**src/rtl/seq_det_pkg.sv**
```systemverilog
// -----------------------------------------------------------------------------
// seq_det_pkg
// Shared constants and helpers for the parametrised serial sequence detector.
//   OVL_ON / OVL_OFF : encodings of the overlap-mode configuration bit
//   cnt_max(w)       : all-ones value of a w-bit counter (saturation limit)
//   len_legal(l, m)  : 1 when pattern length l is usable (1..m)
// -----------------------------------------------------------------------------
package seq_det_pkg;

    localparam logic OVL_ON  = 1'b1;
    localparam logic OVL_OFF = 1'b0;

    // Saturation limit of a w-bit counter; w = 64 wraps the shift to zero and
    // the subtraction then yields all ones, which is still the right answer.
    function automatic logic [63:0] cnt_max(input int unsigned w);
        return (64'd1 << w) - 64'd1;
    endfunction

    function automatic logic len_legal(input logic [31:0] len, input logic [31:0] max);
        return (len != 32'd0) && (len <= max);
    endfunction

endpackage

```
**src/rtl/seq_det_window_cmp.sv**
```systemverilog
// -----------------------------------------------------------------------------
// seq_det_window_cmp
// Combinational masked compare of the bit window against the configured
// pattern. Only the low cfg_len bits take part; the upper bits are don't-care.
// Length legality and fill qualification are handled by the caller.
//   w         in  PATTERN_W  window, newest bit in w[0]
//   cfg_pat   in  PATTERN_W  latched pattern, last-received bit in cfg_pat[0]
//   cfg_len   in  LEN_W      latched pattern length
//   raw_match out 1          low cfg_len bits of w equal those of cfg_pat
// -----------------------------------------------------------------------------
module seq_det_window_cmp
    import seq_det_pkg::*;
#(
    parameter  int PATTERN_W = 8,
    localparam int LEN_W     = $clog2(PATTERN_W + 1)
) (
    input  logic [PATTERN_W-1:0] w,
    input  logic [PATTERN_W-1:0] cfg_pat,
    input  logic [LEN_W-1:0]     cfg_len,
    output logic                 raw_match
);

    logic [PATTERN_W-1:0] mask;

    always_comb begin
        // NOTE: every always_comb output gets a default before any conditional
        // logic, so no path can leave it unassigned and infer a latch.
        mask      = '0;
        raw_match = 1'b0;
        for (int i = 0; i < PATTERN_W; i++) begin
            mask[i] = (i < int'(cfg_len));
        end
        raw_match = (((w ^ cfg_pat) & mask) == '0);
    end

endmodule

```
**src/rtl/seq_detector_param.sv**
```systemverilog
// -----------------------------------------------------------------------------
// seq_detector_param
// Runtime-programmable serial sequence detector (Mealy). Detects a pattern of
// 1..PATTERN_W bits on the qualified serial stream, overlapping or not, and
// keeps a saturating match counter.
//   clk         in  1          clock, rising edge
//   rst         in  1          asynchronous active-high reset
//   x           in  1          serial data bit
//   in_valid    in  1          x is valid this cycle
//   cfg_load    in  1          latch pattern/pat_len/overlap, restart detection
//   pattern     in  PATTERN_W  pattern, pattern[pat_len-1] received first
//   pat_len     in  LEN_W      pattern length, legal 1..PATTERN_W
//   overlap     in  1          1 = overlapping, 0 = non-overlapping detection
//   cnt_clr     in  1          synchronous clear of match_count (wins over +1)
//   z           out 1          same-cycle match flag
//   match_count out CNT_W      saturating match count
// -----------------------------------------------------------------------------
module seq_detector_param
    import seq_det_pkg::*;
#(
    parameter  int PATTERN_W = 8,
    parameter  int CNT_W     = 16,
    localparam int LEN_W     = $clog2(PATTERN_W + 1)
) (
    input  logic                 clk,
    input  logic                 rst,
    input  logic                 x,
    input  logic                 in_valid,
    input  logic                 cfg_load,
    input  logic [PATTERN_W-1:0] pattern,
    input  logic [LEN_W-1:0]     pat_len,
    input  logic                 overlap,
    input  logic                 cnt_clr,
    output logic                 z,
    output logic [CNT_W-1:0]     match_count
);

    localparam logic [CNT_W-1:0] CNT_MAX  = CNT_W'(cnt_max(CNT_W));
    localparam logic [LEN_W-1:0] FILL_MAX = LEN_W'(PATTERN_W);

    // The oldest history bit would only ever be shifted out of the window,
    // so just PATTERN_W-1 previous bits are kept.
    logic [PATTERN_W-2:0] hist;
    logic [LEN_W-1:0]     fill;
    logic [PATTERN_W-1:0] cfg_pat;
    logic [LEN_W-1:0]     cfg_len;
    logic                 cfg_ovl;
    logic [CNT_W-1:0]     count_q;

    logic [PATTERN_W-1:0] w;
    logic                 raw_match;
    logic                 len_ok;
    logic                 enough;
    logic                 match;

    assign w = {hist, x};

    seq_det_window_cmp #(
        .PATTERN_W (PATTERN_W)
    ) u_cmp (
        .w         (w),
        .cfg_pat   (cfg_pat),
        .cfg_len   (cfg_len),
        .raw_match (raw_match)
    );

    assign len_ok = len_legal(32'(cfg_len), 32'(PATTERN_W));
    // Current bit plus accumulated bits must cover the whole pattern, so stale
    // history from before a restart never completes a match.
    assign enough = (32'(fill) + 32'd1) >= 32'(cfg_len);
    assign match  = in_valid & len_ok & enough & raw_match;

    // cfg_load discards the same-cycle bit, so it also masks the flag.
    assign z = match & ~cfg_load;

    assign match_count = count_q;

    // Detector state: history, fill level and latched configuration.
    always_ff @(posedge clk or posedge rst) begin
        if (rst) begin
            hist    <= '0;
            fill    <= '0;
            cfg_pat <= '0;
            cfg_len <= '0;      // illegal: idle until the first cfg_load
            cfg_ovl <= OVL_ON;
        end else if (cfg_load) begin
            // NOTE: clocked state uses non-blocking assignments so every
            // register samples pre-edge values regardless of statement order.
            cfg_pat <= pattern;
            cfg_len <= pat_len;
            cfg_ovl <= overlap;
            hist    <= '0;
            fill    <= '0;
        end else if (in_valid) begin
            hist <= w[PATTERN_W-2:0];
            if (match && (cfg_ovl == OVL_OFF)) begin
                fill <= '0;     // consumed bits may not start the next match
            end else if (fill != FILL_MAX) begin
                fill <= fill + LEN_W'(1);
            end
        end
    end

    // Saturating match counter; clear has priority over a coincident match.
    always_ff @(posedge clk or posedge rst) begin
        if (rst) begin
            count_q <= '0;
        end else if (cnt_clr) begin
            count_q <= '0;
        end else if (z && (count_q != CNT_MAX)) begin
            count_q <= count_q + CNT_W'(1);
        end
    end

endmodule

```
**config.mk**
```make
export PLATFORM = ihp-sg13g2
export DESIGN_NAME = seq_detector_param
export DESIGN_NICKNAME = d
export VERILOG_FILES = /design/src/rtl/seq_det_pkg.sv /design/src/rtl/seq_det_window_cmp.sv /design/src/rtl/seq_detector_param.sv
export SDC_FILE = /design/constraint.sdc
export NUM_CORES = 1
export LEC_CHECK = 0
export BUFFER_PORTS_ARGS = -buffer_cell sg13g2_buf_2
export CAP_MARGIN = 20
export CORE_AREA = 20 20 127 130
export DETAILED_ROUTE_END_ITERATION = 12
export DIE_AREA = 0 0 147 150
export SLEW_MARGIN = 20
export SYNTH_ARGS = -nofsm -noshare
export SYNTH_HDL_FRONTEND = slang
export SYNTH_SLANG_ARGS = --single-unit
```
**constraint.sdc**
```tcl
create_clock -name clk -period 1.6 [get_ports clk]
set_input_delay 0.08 -clock clk [delete_from_list [all_inputs] [get_ports clk]]
set_output_delay 0.08 -clock clk [all_outputs]
set_load 0.005 [all_outputs]
```
**ihp-sg13g2_excerpts/config.mk**
```make
# From ihp-sg13g2/config.mk (excerpt)
# A value set with ?= is a default, which the design's own settings replace.
export DONT_USE_CELLS += \
sg13g2_lgcp_1 \
sg13g2_sighold \
sg13g2_slgcp_1 \
sg13g2_dfrbp_2
export MIN_ROUTING_LAYER    ?= Metal2
export MAX_ROUTING_LAYER    ?= Metal5
```
**ihp-sg13g2_excerpts/tech.lef**
```lef
# From ihp-sg13g2/lef/sg13g2_tech.lef (excerpt)
LAYER Metal1
  TYPE ROUTING ;
  DIRECTION HORIZONTAL ;
  PITCH 0.42 ;
  WIDTH 0.16 ;
END Metal1
LAYER Metal2
  TYPE ROUTING ;
  DIRECTION VERTICAL ;
  PITCH 0.48 ;
  WIDTH 0.20 ;
END Metal2
LAYER Metal3
  TYPE ROUTING ;
  DIRECTION HORIZONTAL ;
  PITCH 0.42 ;
  WIDTH 0.20 ;
END Metal3
LAYER Metal4
  TYPE ROUTING ;
  DIRECTION VERTICAL ;
  PITCH 0.48 ;
  WIDTH 0.20 ;
END Metal4
LAYER Metal5
  TYPE ROUTING ;
  DIRECTION HORIZONTAL ;
  PITCH 0.42 ;
  WIDTH 0.20 ;
END Metal5
# From ihp-sg13g2/lef/sg13g2_stdcell.lef (excerpt)
SITE CoreSite
  CLASS CORE ;
  SIZE 0.48 BY 3.78 ;
END CoreSite
```
**ihp-sg13g2_excerpts/setRC.tcl**
```tcl
# From ihp-sg13g2/setRC.tcl (excerpt)
# Resistance in kohm and capacitance in pF, per um of wire. Final timing uses extracted values instead.
set_layer_rc -layer Metal2 -resistance 2.53519E-03 -capacitance 1.69121E-04
set_layer_rc -layer Metal3 -resistance 1.54329E-03 -capacitance 1.82832E-04
set_layer_rc -layer Metal4 -resistance 6.31424E-04 -capacitance 1.66454E-04
set_layer_rc -layer Metal5 -resistance 6.84051E-04 -capacitance 8.57431E-05
set_wire_rc -signal -resistance 2.07259E-03 -capacitance 1.73072E-04
set_wire_rc -clock -resistance 2.48603E-03 -capacitance 1.44812E-04
```
**ihp-sg13g2_excerpts/cells.lib**
```liberty
/* Excerpt of the cell library that the flow read, with its values unchanged. Cells: for some kinds
   of gate, the type with the most instances after synthesis of the first run. It also covers part
   of the worst setup path after layout of the first run. Some of that path's arcs have their delay
   table, in full. Other cells, attributes and tables are omitted. */
/* ihp-sg13g2/lib/sg13g2_stdcell_typ_1p20V_25C.lib */
library (sg13g2_stdcell_typ_1p20V_25C) {
  delay_model : table_lookup;
  capacitive_load_unit (1,pf);
  leakage_power_unit : "1pW";
  time_unit : "1ns";
  voltage_unit : "1V";
  nom_temperature : 25;
  nom_voltage : 1.2;
  operating_conditions (sg13g2_stdcell_typ_1p20V_25C) {
    process : 1;
    temperature : 25;
    voltage : 1.2;
  }
  lu_table_template (TIMING_DELAY_7x7ds1) {
    variable_1 : input_net_transition;
    variable_2 : total_output_net_capacitance;
  }
  cell (sg13g2_a21oi_1) {
    area : 9.072;
    cell_leakage_power : 114.477;
    pin (Y) {
      direction : "output";
      function : "!((A1*A2)+B1)";
      max_capacitance : 0.3;
    }
    pin (A1) {
      direction : "input";
      capacitance : 0.00301392;
    }
    pin (A2) {
      direction : "input";
      capacitance : 0.00304949;
    }
    pin (B1) {
      direction : "input";
      capacitance : 0.00287829;
    }
  }
  cell (sg13g2_and4_1) {
    area : 14.5152;
    pin (X) {
      direction : "output";
      function : "(A*B*C*D)";
      max_capacitance : 0.3;
      timing () {
        related_pin : "D";
        timing_sense : positive_unate;
        timing_type : combinational;
        cell_rise (TIMING_DELAY_7x7ds1) {
          index_1 ("0.0186, 0.0966, 0.174, 0.3294, 0.6408, 1.263, 2.5074");
          index_2 ("0.001, 0.0234, 0.039, 0.0648, 0.108, 0.18, 0.3");
          values ( \
            "0.139669, 0.222515, 0.268042, 0.340424, 0.460277, 0.659686, 0.992166", \
            "0.167619, 0.250848, 0.296248, 0.368772, 0.488779, 0.688332, 1.02136", \
            "0.188147, 0.272422, 0.317811, 0.390374, 0.51056, 0.710065, 1.04319", \
            "0.219707, 0.306693, 0.352879, 0.425586, 0.545731, 0.74549, 1.07782", \
            "0.266848, 0.358678, 0.406037, 0.478739, 0.599117, 0.799065, 1.13135", \
            "0.328531, 0.433812, 0.482444, 0.556144, 0.67682, 0.876498, 1.209", \
            "0.406744, 0.535035, 0.590055, 0.667628, 0.790693, 0.991839, 1.32368" \
          );
        }
      }
    }
    pin (A) {
      direction : "input";
      capacitance : 0.00236977;
    }
    pin (B) {
      direction : "input";
      capacitance : 0.00249579;
    }
    pin (C) {
      direction : "input";
      capacitance : 0.00249119;
    }
    pin (D) {
      direction : "input";
      capacitance : 0.00249915;
    }
  }
  cell (sg13g2_buf_8) {
    area : 23.5872;
    pin (X) {
      direction : "output";
      function : "A";
      max_capacitance : 2.4;
      timing () {
        related_pin : "A";
        timing_sense : positive_unate;
        timing_type : combinational;
        cell_rise (TIMING_DELAY_7x7ds1) {
          index_1 ("0.0186, 0.0966, 0.174, 0.3294, 0.6408, 1.263, 2.5074");
          index_2 ("0.001, 0.1872, 0.312, 0.5184, 0.864, 1.44, 2.4");
          values ( \
            "0.0558704, 0.128711, 0.172578, 0.244419, 0.365035, 0.565099, 0.898737", \
            "0.0936785, 0.167695, 0.211413, 0.283443, 0.403843, 0.604508, 0.938082", \
            "0.118276, 0.194256, 0.23788, 0.309986, 0.430223, 0.630608, 0.964049", \
            "0.153844, 0.234287, 0.277558, 0.348997, 0.468887, 0.668695, 1.00243", \
            "0.202884, 0.292883, 0.335451, 0.406911, 0.526009, 0.725633, 1.05896", \
            "0.269509, 0.377137, 0.419155, 0.489546, 0.608051, 0.806617, 1.13888", \
            "0.359444, 0.487487, 0.536873, 0.606497, 0.725066, 0.923544, 1.25452" \
          );
        }
      }
    }
    pin (A) {
      direction : "input";
      capacitance : 0.00856578;
    }
  }
  cell (sg13g2_dfrbpq_1) {
    area : 48.9888;
    cell_leakage_power : 510.516;
    pin (Q) {
      direction : "output";
      function : "IQ";
      max_capacitance : 0.3;
    }
    pin (CLK) {
      direction : "input";
      capacitance : 0.00276968;
    }
    pin (D) {
      direction : "input";
      capacitance : 0.00141962;
    }
    pin (RESET_B) {
      direction : "input";
      capacitance : 0.00508666;
    }
    ff (IQ,IQN) {
      clear : "RESET_B'";
      clocked_on : "CLK";
      next_state : "D";
    }
  }
  cell (sg13g2_inv_1) {
    area : 5.4432;
    cell_leakage_power : 63.0032;
    pin (Y) {
      direction : "output";
      function : "!(A)";
      max_capacitance : 0.3;
    }
    pin (A) {
      direction : "input";
      capacitance : 0.00286745;
    }
  }
  cell (sg13g2_nand2_1) {
    area : 7.2576;
    cell_leakage_power : 81.2456;
    pin (Y) {
      direction : "output";
      function : "!(A*B)";
      max_capacitance : 0.3;
    }
    pin (A) {
      direction : "input";
      capacitance : 0.00288593;
    }
    pin (B) {
      direction : "input";
      capacitance : 0.00297812;
    }
  }
  cell (sg13g2_nand4_1) {
    area : 10.8864;
    pin (Y) {
      direction : "output";
      function : "!(A*B*C*D)";
      max_capacitance : 0.3;
      timing () {
        related_pin : "D";
        timing_sense : negative_unate;
        timing_type : combinational;
        cell_rise (TIMING_DELAY_7x7ds1) {
          index_1 ("0.0186, 0.0966, 0.174, 0.3294, 0.6408, 1.263, 2.5074");
          index_2 ("0.001, 0.0234, 0.039, 0.0648, 0.108, 0.18, 0.3");
          values ( \
            "0.0341768, 0.100116, 0.144279, 0.215922, 0.335954, 0.535494, 0.867365", \
            "0.0675785, 0.143957, 0.188561, 0.260605, 0.380482, 0.580152, 0.911983", \
            "0.0875561, 0.180406, 0.228904, 0.302921, 0.423152, 0.622513, 0.954425", \
            "0.114669, 0.238489, 0.297781, 0.382214, 0.509177, 0.710683, 1.04267", \
            "0.150398, 0.323961, 0.403129, 0.511877, 0.66282, 0.881918, 1.22168", \
            "0.191884, 0.435827, 0.548341, 0.695211, 0.89544, 1.16492, 1.54821", \
            "0.234669, 0.573732, 0.735272, 0.947858, 1.22359, 1.58963, 2.07837" \
          );
        }
      }
    }
    pin (A) {
      direction : "input";
      capacitance : 0.00287103;
    }
    pin (B) {
      direction : "input";
      capacitance : 0.00301034;
    }
    pin (C) {
      direction : "input";
      capacitance : 0.00302907;
    }
    pin (D) {
      direction : "input";
      capacitance : 0.00299934;
    }
  }
  cell (sg13g2_o21ai_1) {
    area : 9.072;
    cell_leakage_power : 126.64;
    pin (Y) {
      direction : "output";
      function : "!((A1+A2)*B1)";
      max_capacitance : 0.3;
    }
    pin (A1) {
      direction : "input";
      capacitance : 0.00337155;
    }
    pin (A2) {
      direction : "input";
      capacitance : 0.0033406;
    }
    pin (B1) {
      direction : "input";
      capacitance : 0.00320963;
    }
  }
}
```
After elaboration in Yosys (flattened, before gate mapping)
Index checks and enable logic that the tools add are counted.

word-level totals
  flip-flop bits (word level) = 40
  input bits = 19
  logic and storage cells = 46

cells by class
  add/subtract/negate cells = 3
  order comparisons = 10
  eq/ne operators = 2
  muxes and demuxes = 8
  bitwise gates (word level) = 8
  reduce and logical (&&, ||, !) cells = 9

operators by type and width
  kind                                                        count
  two-way mux 16 bit                                          2
  adder 16 x 1 -> 16 bit (second input constant)              1
  less-than comparator 3 x 4 -> 1 bit (first input constant)  4
  two-way mux 4 bit                                           4
  inequality test 16 bit (second input constant)              1
  two-way mux 7 bit                                           2
  bitwise AND 8 bit                                           1
  logical NOT 8 bit                                           1
  less-than comparator 1 x 4 -> 1 bit (first input constant)  2
  less-than comparator 2 x 4 -> 1 bit (first input constant)  2
  XOR 8 bit                                                   1
  adder 4 x 1 -> 5 bit (second input constant)                1
  >= comparator 5 x 4 -> 1 bit                                1
  adder 4 x 1 -> 4 bit (second input constant)                1
  bitwise AND 1 bit                                           4
  less-or-equal comparator 4 bit (second input constant)      1
  inequality test 4 bit (second input constant)               1
  nonzero test 2 bit                                          2
  nonzero test 4 bit                                          1
  logical AND 1 bit                                           3
  nonzero test 3 bit                                          1
  inverter 1 bit                                              2
  AND reduction 2 bit                                         1

Longest topological paths before layout
Gate-level depths: netlist of the first run.

  depth after elaboration = 9
  gate-level depth with buffers = 9

Hierarchy
Synthesis of the first run repeated with hierarchy kept, for this count alone.

unflattened totals
  cell total of the unflattened synthesis = 233
  area total of the unflattened synthesis = 4002.3 um^2

by module, submodules not included
  module              instances  cells an instance  area each (um^2)
  seq_detector_param  1          211                3744.7
  seq_det_window_cmp  1          22                 257.6

Worst setup path after synthesis of the first run
Ideal clock, no wire load.

  path kind = register to register
  start = reg fill[1]
  end = reg count_q[9], in the netlist match_count[9]
  library setup time = 122 ps
  data arrival time = 1286 ps
  data required time = 1478 ps
  path slack = 193 ps
  stages on the path, launching flop included = 10
  path buffers = 2
  period minus slack after synthesis = 1407 ps
  cells stage by stage = dfrbpq_1 > buf_8 > nand3_1 > nand3_1 > and4_1 > nor2b_2 > nand4_1 > buf_4 > nor3_2 > mux2_1

between the ends
  cells in the longest elaborated chain, start to end = 7

ends and longest elaborated chain
  what                                 RTL line                   source
  from (decl)                          seq_detector_param.sv:44   logic [LEN_W-1:0] fill;
  from (signal assigned)               seq_detector_param.sv:99   fill <= fill + LEN_W'(1);
  adder 4 x 1 -> 5 bit                 seq_detector_param.sv:70   assign enough = (32'(fill) + 32'd1) >= 32'(cfg_len);
  >= comparator 5 x 4 -> 1 bit         seq_detector_param.sv:70
  bitwise AND 1 bit (2 in a row)       seq_detector_param.sv:71   assign match = in_valid & len_ok & enough & raw_match;
  bitwise AND 1 bit                    seq_detector_param.sv:74   assign z = match & ~cfg_load;
  logical AND 1 bit                    seq_detector_param.sv:110  end else if (z && (count_q != CNT_MAX)) begin
  nonzero test 2 bit (no source line)  n/a
  to (signal assigned)                 seq_detector_param.sv:111  count_q <= count_q + CNT_W'(1);
  to (decl)                            seq_detector_param.sv:48   logic [CNT_W-1:0] count_q;

No other way between the ends.
A chain may end at the register's enable or synchronous reset.

Worst setup path in the final report of the first run
  start = reg count_q[3], in the netlist match_count[3]
  end = reg count_q[2], in the netlist match_count[2]

between the ends
  cells in the longest elaborated chain, start to end = 3

ends and longest elaborated chain
  what                                 RTL line
  inequality test 16 bit               seq_detector_param.sv:110
  logical AND 1 bit                    seq_detector_param.sv:110
  nonzero test 2 bit (no source line)  n/a

No other way between the ends.

Use of the excerpt's cells after synthesis of the first run
instances and area
  cell              count  total area (um^2)
  dfrbpq_1          40     1959.6
  a21oi_1           29     263.1
  nand2_1           24     174.2
  o21ai_1           20     181.4
  inv_1             18     98.0
  nand4_1           5      54.4
  and4_1            4      58.1
  buf_8             1      23.6
  other types (22)  91     1068.6
  all cells         232    3880.9

Worst setup path after layout of the first run, arc by arc
With extracted wires. A load is pins plus wire; the timer also models wire resistance, so a delay can differ from the table's value at that load.

launch
  path kind = register to register
  launch clock arrival = 0.2280 ns

arcs
  cell      pins    edges       input wire delay (ns)  slew at the input (ns)  fanout  load capacitance (pF)  arc delay (ns)  output arrival (ns)
  dfrbpq_1  CLK->Q  rise->rise  0.0000                 0.0408                  2       0.0065                 0.1830          0.4110
  and4_1    D->X    rise->rise  0.0000                 0.0369                  3       0.0125                 0.1886          0.5996
  nand3_1   C->Y    rise->fall  0.0002                 0.0732                  2       0.0135                 0.1525          0.7523
  nor4_2    C->Y    fall->rise  0.0002                 0.1403                  1       0.0056                 0.1527          0.9053
  nand4_1   A->Y    rise->fall  0.0000                 0.1187                  2       0.0099                 0.1640          1.0693
  nand4_1   D->Y    fall->rise  0.0001                 0.1486                  1       0.0093                 0.1134          1.1828
  buf_8     A->X    rise->rise  0.0000                 0.0825                  6       0.0260                 0.0967          1.2795
  buf_4     A->X    rise->rise  0.0002                 0.0287                  8       0.0376                 0.1058          1.3855
  buf_2     A->X    rise->rise  0.0007                 0.0525                  2       0.0080                 0.0832          1.4694
  o21ai_1   A2->Y   rise->fall  0.0000                 0.0292                  1       0.0046                 0.0577          1.5271
  a21oi_1   A1->Y   fall->rise  0.0000                 0.0502                  1       0.0020                 0.0635          1.5907

at the end point
  data arrival time = 1.5907 ns
  data required time = 1.7048 ns
  path slack = 0.1142 ns

==> flow_summary.yaml, run 1 <==
outcome:
  status: "finished clean"
floorplanning:
  die_area_sq_mm: 0.0221
  die_y_um: 150
  rows: 28
  tapCellCount: 0
  die_x_um: 147
  core_area_sq_mm: 0.0113
  io_pins: 36
  start_util_pct: 34.4
cells_and_area:
  syn2layout_area_growth_pct: 18.4
  nNetsFinal: 328
  num-fill-cells: 722
  regArea_sq_mm: 0.00196
  finish.instance_area_sq_mm: 0.00459
  multi_input_area_sq_mm: 0.00173
  n_antenna_cell: 0
  drive_gt1_share_pct: 18.6
critical_path:
  r2r_end: "match_count[2]"
  path_cells: "and4_1 > nand3_1 > nor4_2 > nand4_1 > nand4_1 > buf_8 > buf_4 > buf_2 > o21ai_1 > a21oi_1"
  critPathBufInv: 3
  critPathKind: "reg2reg"
  cp_common_cell: "nand4_1"
  critical_path.top_delay_family: "simple AND/OR/NAND/NOR gates"
  cp-end-kind: "register"
  crit_arrival_ns: 1.59
  cp_slowest_cell: "and4_1"
  cp.required_ns: 1.70
  path_max_fanout: 8
  reg2reg_depth: 10
  r2r_slack_ns: 0.11
  r2r_start: "match_count[3]"
  critPathMaxStageDelay_ns: 0.19
  critPathLaunchType: "register"
power_and_ir_drop:
  p_per_area_mw_per_mm2: 435
  finalPower_mw: 2.00
  p_leak_nw: 434
  vdd_drop_max_mv: 4.09
timing:
  drv_fanout: 0
  hold_viol: 0
  slew_headroom_pct: 88.9
  skew_ns: 0.00196
  setup_violations: 0
  timing.fmax_ghz: 0.673
  period_share_pct: 92.9
  fin_crit_ns: 1.49
  hold_ws_ns: 0.0306
  tightestPinTransition_ns: 0.278
  rsz0062_at_grt: "yes"
  drv_slew: 0
global_routing:
  grt_pass1_vias: 1822
  grt_pass1_wl_um: 11200
  grt_max_degree: 9
  antenna_found_initial: 0
  grt_util_all_layers_pct: 4.62
  grt.overflow.total: 0
placed_design:
  place_congestion: 0.506
  port_buffers: 35
  placed_area_sq_mm: 0.00437
  hpwl_um: 5410
route:
  metal2_length_um: 3880
  final_antenna_net_count: 0
  vias: 1812
  dr.pass1.iters: 4
  wl_metal4_um: 174
  drcViolationCount: 0
  viasPerCell: 5.90
  wl_per_cell_um: 23.2
  metal3_length_um: 3060
  drt-initial-drc-count: 108
  drt_wl_total_um: 7120
  topRoutingLayerUsed: "Metal4"
clocking:
  clock_path_buffers: 2
  clock-sinks: 40
  insertion_delay_ns: 0.23
  cts-htree-levels: 3
  clk_pin_slew_worst_paths_ns: 0.04
  cts_tree: "built"
  clockRootBuffer: "buf_4"
  numCtsBuffers: 9
logic_synthesis:
  synthCells: 232
  synth_common_cells: "40 x dfrbpq_1, 29 x a21oi_1, 24 x nand2_1, 20 x o21ai_1, 18 x inv_1"
  synth_flop_cell: "dfrbpq_1"
  yosysUniqueCellTypes: 30
  synthDominantCellAreaShare_pct: 50.5
  synth_fp_nets: 251
  synthTopCellsByArea: "dfrbpq_1 50%, a21oi_1 6.8%, mux2_1 6.5%, o21ai_1 4.7%, nand2_1 4.5%"
  synth.cell_area_sq_mm: 0.00388
  postSynthAreaPerCell_sq_um: 16.7
  ys_seq_area_share_pct: 50.5
  yosys_warnings: 1
  synth_area_leader_cell: "dfrbpq_1"
  yosysMostFrequentCell: "dfrbpq_1"
  ys_seq_elements: 40
hold_path:
  holdPathStages: 3
  hp-class: "in2reg"
  whs_endpoint: "cfg_len[2]"
  hold_start: "pat_len[2]"
flow_run:
  drv_cap: 0
==> worst max-delay path by stage <==
stage | from | to | slack, ns | cells past startpoint
6_report | match_count[3] | match_count[2] | 0.11 | 10
5_1_grt | match_count[1] | match_count[2] | -0.04 | 10
4_1_cts | fill[0] | match_count[2] | 0.01 | 11
3_5_place_dp | fill[1] | match_count[2] | 0.04 | 10
3_3_place_gp | match_count[10] | match_count[2] | 0.05 | 10
2_1_floorplan | fill[1] | match_count[9] | 0.19 | 9
==> routing by layer <==
layer,global-route usage [%],vias to the layer above
Metal5,0,-
Metal1,-,990
Metal3,7.31,32
Metal2,11.7,790
Metal4,0,0
==> metrics by stage <==
| step | setup TNS [ns] | setup slack (ns) | cells | util (%) |
|---|---|---|---|---|
| CTS | 0 | 0.0142 | 302 | 40.1 |
| finish | 0 | 0.114 | 307 | 40.7 |
| global placement | 0 | 0.0546 | 292 | 38.8 |
| global route | -0.0861 | -0.0424 | 307 | 40.7 |
| floorplan | 0 | 0.193 | 232 | - |
| detailed placement | 0 | 0.0406 | 292 | 38.8 |
==> report_power, final <==
part           internal [mW]  switching, mW
combinational         0.0753         0.0817
clock                  0.206          0.221
sequential              1.39         0.0242
==> final cells by class <==
| cell class | instances | share of cell area [%] |
|---|---|---|
| Clock buffer | 9 | 2.84 |
| Timing Repair Buffer | 77 | 14.6 |
| Sequential cell | 40 | 42.7 |
| Multi-Input combinational cell | 163 | 37.7 |
| Inverter | 18 | 2.13 |
==> tightest hold or removal path, stage by stage <==
cell     delay [ns]
buf_2          0.06
nand2_1        0.04
o21ai_1        0.04
==> cell families (layout without fill, tap and decap cells) <==
logic type                count (synthesis)  count (layout)  synth area share [%]
and+or+nand+nor                          83              83                  20.2
AOI/OAI and AO/OA                        56              56                  13.7
DFF                                      40              40                  50.5
buffers and inverters                    29             104                  5.28
muxes                                    14              14                  6.55
xor gates and xnor gates                 10              10                  3.74
==> what timing repair did <==
| item | 4_1_cts | 5_1_grt |
|---|---|---|
| gates resized for setup | 0 | 8 |
| setup buffers | 0 | 4 |
| setup endpoints to repair | 0 | 13 |
| hold endpoints to repair | 1 | 1 |
| hold buffers | 1 | 1 |
==> placed cells by master (no fill, tap or decap), types with 5 or more instances in the layout <==
| cell type | synthesis | final |
|---|---|---|
| dfrbpq_1 | 40 | 38 |
| buf_2 | 2 | 38 |
| buf_1 | 7 | 35 |
| a21oi_1 | 29 | 28 |
| nand2_1 | 24 | 24 |
| o21ai_1 | 20 | 20 |
| inv_1 | 18 | 18 |
| mux2_1 | 14 | 14 |
| nor2_1 | 12 | 12 |
| nand3_1 | 10 | 10 |
| or3_1 | 10 | 10 |
| buf_4 | 1 | 10 |
| xor2_1 | 6 | 6 |
| nand4_1 | 5 | 5 |
==> state kept, by name (all words and copies together), names as in the netlist <==
signal and cells:
fill 4, cfg_ovl 1, cfg_pat 8, hist 7
cfg_len 4, match_count 16
Power figures use the tool's default switching activity.
==> run 2: changes to the inputs <==
--- a/config.mk
+++ b/config.mk
@@ -6,4 +6,5 @@
 export NUM_CORES = 1
 export LEC_CHECK = 0
+export ABC_AREA = 1
 export BUFFER_PORTS_ARGS = -buffer_cell sg13g2_buf_2
 export CAP_MARGIN = 20
@@ -11,4 +12,5 @@
 export DETAILED_ROUTE_END_ITERATION = 12
 export DIE_AREA = 0 0 147 150
+export GPL_TIMING_DRIVEN = 0
 export SLEW_MARGIN = 20
 export SYNTH_ARGS = -nofsm -noshare
==> constraint.sdc (replaced) <==
create_clock -name clk -period 1.6 [get_ports clk]
set_input_delay 0.08 -clock clk [delete_from_list [all_inputs] [get_ports clk]]
set_output_delay 0.08 -clock clk [all_outputs]
set_load 0.02 [all_outputs]
==> run 2 against run 1 <==
  * The run now ends with setup timing unresolved
  * Utilization is 3.2 points higher
  * Clock skew is 0.0061 ns higher
  * Final area is 7.8% higher
  * Flip-flop and latch count stayed put
  * Synthesized cell count is 16% higher
  * Fmax is 11% lower
  * Combinational power is 46% higher
  * First-iteration DRC count is 29% higher
  * Global-route usage is 0.57 points higher
  * Setup slack worse by 0.18 ns
  * Critical path type unchanged
==> flow_summary.yaml, run 2 <==
outcome:
  status: "finished, violations left"
  violations: "setup timing"
route:
  drt-initial-drc-count: 139
  vias: 2101
  dr.pass1.iters: 4
  final_antenna_net_count: 0
  drt_wl_total_um: 8360
  metal3_length_um: 3650
  wl_per_cell_um: 22.9
  metal2_length_um: 4470
  drcViolationCount: 0
  wl_metal4_um: 240
  viasPerCell: 5.76
critical_path:
  critPathBufInv: 14
  crit_arrival_ns: 1.77
  cp-end-kind: "register"
  cp_slowest_cell: "dfrbpq_2"
  path_max_fanout: 2
  critPathMaxStageDelay_ns: 0.20
  cp_num_cells: 20
  path_cells: "nand2_2 > buf_1 > buf_1 > buf_1 > buf_1 > buf_1 > buf_1 > buf_1 > buf_1 > buf_1 > buf_1 > buf_1 > buf_1 > buf_1 > buf_1 > nor2_2 > nor2_2 > nor3_2 > nand2_2 > nand2_1"
  cp_common_cell: "buf_1"
  critPathLaunchType: "register"
  critPathKind: "reg2reg"
  critical_path.top_delay_family: "buffers and inverters"
  cp.required_ns: 1.71
  r2r_slack_ns: -0.06
  reg2reg_depth: 20
logic_synthesis:
  synth_comb_area_leader: "simple AND/OR/NAND/NOR gates"
  yosysMostFrequentCell: "nand2_1"
  synth_flop_cell: "dfrbpq_1"
  yosys_warnings: 1
  synth_area_leader_cell: "dfrbpq_1"
  synth_compound_area_share_pct: 8.78
  yosysUniqueCellTypes: 23
  synthTopCellsByArea: "dfrbpq_1 50%, nand2_1 9.7%, nand3_1 6.5%, o21ai_1 5.8%, inv_1 4.9%"
  synth_common_cells: "52 x nand2_1, 40 x dfrbpq_1, 35 x inv_1, 28 x nand3_1, 25 x o21ai_1"
  ys_seq_area_share_pct: 50.2
  synth_fp_nets: 288
  synthCells: 269
  ys_seq_elements: 40
  postSynthAreaPerCell_sq_um: 14.5
  synthDominantCellAreaShare_pct: 50.2
  synthSimpleGateAreaFrac_pct: 28.9
  synth_xor_area_share_pct: 2.60
  synth.cell_area_sq_mm: 0.00390
  synthMuxAreaShare_pct: 2.79
floorplanning:
  die_x_um: 147
  die_y_um: 150
  tapCellCount: 0
  core_area_sq_mm: 0.0113
  die_area_sq_mm: 0.0221
  io_pins: 36
  start_util_pct: 34.6
  rows: 28
global_routing:
  grt_max_degree: 9
  grt_util_all_layers_pct: 5.18
  grt_pass1_vias: 1990
  grt_pass1_wl_um: 12700
  grt.overflow.total: 0
  antenna_found_initial: 0
cells_and_area:
  final_common_cell: "buf_1"
  num-fill-cells: 702
  nNetsFinal: 379
  mostFrequentLayoutCells: "53 x buf_1, 42 x nand2_1, 36 x buf_2"
  final_cells: 365
  drive_gt1_share_pct: 23.3
  syn2layout_area_growth_pct: 26.9
  n_antenna_cell: 0
  largest_reg_flops: 16
  finish.instance_area_sq_mm: 0.00495
placed_design:
  placed_area_sq_mm: 0.00433
  hpwl_um: 5840
  place_inst: 318
  place_congestion: 0.510
  port_buffers: 34
  place_ws_ns: -0.511
clocking:
  clk_pin_slew_worst_paths_ns: 0.05
  numCtsBuffers: 9
  cts_tree: "built"
  clock_path_buffers: 2
  clockRootBuffer: "buf_4"
  cts-htree-levels: 3
  clock-sinks: 40
  insertion_delay_ns: 0.23
timing:
  slew_headroom_pct: 90.1
  drv_fanout: 0
  timing.fmax_ghz: 0.601
  setup_violations: 14
  hold_viol: 0
  rsz0062_at_grt: "yes"
  period_share_pct: 104
  final_critical_path_setup_slack_ns: -0.0628
  drv_slew: 0
  tightestPinTransition_ns: 0.249
  fin_crit_ns: 1.66
  skew_ns: 0.00805
hold_path:
  holdPathStages: 3
  hp-class: "in2reg"
power_and_ir_drop:
  p_leak_nw: 418
  intPower_mw: 1.77
  vdd_drop_max_mv: 7.32
  p_sw_share_pct: 18.3
  combPwrFrac_pct: 10.5
  p_per_area_mw_per_mm2: 439
  p_clk_share_pct: 22.6
  finalPower_mw: 2.17
  switchingPower_uw: 397
  p_seq_share_pct: 66.9
flow_run:
  drv_cap: 0
-- run 2: final cells by class --
type                    instances  area [sq um]  area share [%]
flip-flops and latches         40          1970            39.8
multi-input cells             185          1750            35.2
repair buffers                 80           753            15.2
inverters                      35           203            4.10
clock buffers                  16           181            3.66
plain buffers                   9          99.8            2.01
-- run 2: repair_timing --
| action | CTS | global route |
|---|---|---|
| setup endpoints to repair | 20 | 21 |
| endpoints found under the hold margin | 1 | 0 |
| hold buffers | 1 | 0 |
| resized for setup | 15 | 24 |
| setup buffers | 30 | 4 |
| pin swaps | 8 | 12 |
-- run 2: logic make-up after synthesis --
kind of cell / after synthesis
mux: 6
flops: 40
simple gates: 135
xor+xnor: 7
buf+inv: 44
compound gates: 37
-- run 2: path summary, 6_finish.rpt --
path	startpoint	to
worst max-delay path	match_count[0]	match_count[3]
worst min-delay path	pat_len[0]	cfg_len[0]
worst max register to register	match_count[0]	match_count[3]
worst min register to register	cfg_ovl	cfg_ovl
max in group asynchronous	rst	match_count[1]
min in group asynchronous	rst	hist[6]
-- run 2: per-layer routing --
| metal | up-vias | part of all wire [%] | global-route usage, % |
|---|---|---|---|
| Metal1 | 1107 | - | - |
| Metal2 | 950 | 53 | 13.6 |
| Metal3 | 44 | 44 | 7.89 |
| Metal4 | 0 | 2.9 | 0 |
| Metal5 | - | 0 | 0 |
-- run 2: worst min-delay path, cell delays in order --
cell and delay, ns:
buf_2 0.06, nand2_1 0.04, o21ai_1 0.04
-- run 2: through the flow --
| step | setup TNS, ns | hold WS, ns | util, % |
|---|---|---|---|
| after floorplan | -0.171 | 0.157 | - |
| after CTS | -0.784 | 0.00341 | 42.7 |
| after global placement | -3.42 | 0.218 | 37.4 |
| after detailed placement | -5.89 | 0.227 | 38.4 |
| final | -0.238 | 0.0181 | 43.9 |
| after global routing | -2.54 | 0.00765 | 43.9 |
-- run 2: power by group through the flow --
stage          combinational [mW]  sequential [mW]  clock (mW)
2_1_floorplan               0.146             1.46           0
3_3_place_gp                0.188             1.47           0
3_5_place_dp                0.202             1.47           0
4_1_cts                     0.216             1.45       0.512
5_1_grt                     0.256             1.46       0.548
6_report                    0.229             1.45       0.491
==> run 3: changes to the inputs <==
ABC_AREA = not set   (was 1)
==> run 3 against run 2 <==
  * The flow now finishes without violations
  * Via count decreased by 3.6%
  * Non-clock buffer count increased by 6
  * Final cell count decreased by 11%
  * Critical path depth decreased by 9
  * Die area unchanged
  * Sequential power decreased by 3%
  * Combinational power decreased by 14%
  * Utilization decreased by 0.37 points
  * Sequential share of layout area increased by 0.49 points
  * Largest power group unchanged
==> flow_summary.yaml, run 3 (synthesis results as in run 1) <==
clocking:
  cts-htree-levels: 3
  clockRootBuffer: "buf_4"
  clock_path_buffers: 2
  clk_pin_slew_worst_paths_ns: 0.04
  clock-sinks: 40
  numCtsBuffers: 9
  cts_tree: "built"
  insertion_delay_ns: 0.23
critical_path:
  cp_num_cells: 11
  critPathMaxStageDelay_ns: 0.20
  cp_slowest_cell: "dfrbpq_2"
  cp-end-kind: "register"
  critical_path.top_delay_family: "simple AND/OR/NAND/NOR gates"
  critPathLaunchType: "register"
  critPathBufInv: 4
  reg2reg_depth: 11
  path_max_fanout: 6
  crit_arrival_ns: 1.68
  cp.required_ns: 1.71
  critPathKind: "reg2reg"
  path_cells: "buf_8 > nand3_1 > nand3_1 > and4_1 > nor2b_2 > nand4_1 > buf_2 > buf_8 > buf_8 > nor3_2 > mux2_1"
  cp_common_cell: "buf_8"
timing:
  fin_crit_ns: 1.56
  period_share_pct: 97.8
  slew_headroom_pct: 89.4
  final_critical_path_setup_slack_ns: 0.0351
  timing.fmax_ghz: 0.639
  tightestPinTransition_ns: 0.266
  hold_ws_ns: 0.0197
  skew_ns: 0.00771
  drv_fanout: 0
  rsz0062_at_grt: "yes"
  drv_slew: 0
  setup_violations: 0
  hold_viol: 0
power_and_ir_drop:
  intPower_mw: 1.70
  p_leak_nw: 425
  combPwrFrac_pct: 9.7
  switchingPower_uw: 342
  p_sw_share_pct: 16.7
  p_clk_share_pct: 21.0
  p_per_area_mw_per_mm2: 416
  p_seq_share_pct: 69.3
  finalPower_mw: 2.04
  vdd_drop_max_mv: 3.37
cells_and_area:
  drive_gt1_share_pct: 23.4
  mostFrequentLayoutCells: "49 x buf_1, 36 x buf_2, 30 x dfrbpq_1"
  final_cells: 325
  nNetsFinal: 346
  largest_reg_flops: 16
  multi_input_area_sq_mm: 0.00177
  finish.instance_area_sq_mm: 0.00491
  num-fill-cells: 683
  regArea_sq_mm: 0.00198
  final_common_cell: "buf_1"
  syn2layout_area_growth_pct: 26.6
  n_antenna_cell: 0
route:
  metal2_length_um: 4340
  wl_metal4_um: 349
  wl_per_cell_um: 24.6
  metal3_length_um: 3290
  vias: 2026
  drt-initial-drc-count: 139
  dr.pass1.iters: 5
  drt_wl_total_um: 7990
  drcViolationCount: 0
  final_antenna_net_count: 0
  viasPerCell: 6.23
floorplanning:
  die_y_um: 150
  io_pins: 36
  core_area_sq_mm: 0.0113
  die_area_sq_mm: 0.0221
  start_util_pct: 34.4
  rows: 28
  tapCellCount: 0
  die_x_um: 147
global_routing:
  grt_pass1_vias: 1937
  grt_max_degree: 9
  grt_pass1_wl_um: 12100
  grt_util_all_layers_pct: 4.94
  grt.overflow.total: 0
  antenna_found_initial: 0
placed_design:
  place_congestion: 0.503
  place_ws_ns: -0.312
  port_buffers: 34
  hpwl_um: 5670
  placed_area_sq_mm: 0.00432
  place_inst: 284
flow_run:
  drv_cap: 0
hold_path:
  hp-class: "in2reg"
  holdPathStages: 3
outcome:
  status: "finished clean"
## run 3: changes by cell type in the layout (fill, tap and decap cells not counted), sizes merged, moves of 3 or more
cell,before,now
nor2,24,12
mux2,6,14
o21ai,25,20
nand3,28,10
nor3,18,6
or3,0,10
nand2,55,24
inv,35,18
a21oi,8,29
and4,0,4
a21o,0,3
## run 3: layout make-up
type | instances | share of cell area [%]
Multi-Input combinational cell | 163 | 36.1
Clock buffer | 9 | 2.66
Buffer | 9 | 2.03
Timing Repair Buffer | 86 | 17.0
Sequential cell | 40 | 40.3
Inverter | 18 | 1.99
## run 3: metrics by stage
step                      utilization, %  setup TNS, ns
final                               43.5              0
after global routing                43.5         -0.442
after CTS                           41.7              0
after detailed placement            38.3          -3.33
after global placement              37.1        -0.0580
after floorplan                        -              0
## run 3: timing repair
| action | CTS | global route |
|---|---|---|
| pin swaps | 7 | 16 |
| hold endpoints to repair | 1 | 0 |
| setup endpoints to repair | 15 | 21 |
| setup buffers | 21 | 17 |
| resized for setup | 20 | 21 |
| hold buffers | 1 | 0 |
## run 3: power by group through the flow
| stage | clock network (mW) | logic, mW | registers (mW) |
|---|---|---|---|
| global route | 0.479 | 0.218 | 1.42 |
| floorplan | 0 | 0.109 | 1.42 |
| global placement | 0 | 0.146 | 1.43 |
| detailed placement | 0 | 0.160 | 1.42 |
| CTS | 0.444 | 0.175 | 1.41 |
| finish | 0.429 | 0.198 | 1.41 |
## run 3: worst paths after layout
check,start,to,slack (ns)
setup / recovery,fill[1],match_count[9],0.04
hold / removal,pat_len[3],cfg_len[3],0.02
setup reg to reg,fill[1],match_count[9],0.04
hold reg to reg,hist[6],hist[6],0.32
max in group asynchronous,rst,cfg_pat[2],0.77
min in group asynchronous,rst,fill[3],0.24
## run 3: routing by layer
layer   vias up  share of wire (%)  GRT usage [%]
Metal1     1030                  -              -
Metal2      932                 54           13.5
Metal3       61                 41           7.09
Metal4        3                4.4              0
Metal5        -               0.11              0
## run 3: worst reg2reg max path: stages (launching register included)
cell	delay (ns)
dfrbpq_2	0.20
buf_8	0.08
nand3_1	0.13
nand3_1	0.08
and4_1	0.19
nor2b_2	0.12
nand4_1	0.11
buf_2	0.13
buf_8	0.09
buf_8	0.07
nor3_2	0.09
mux2_1	0.17
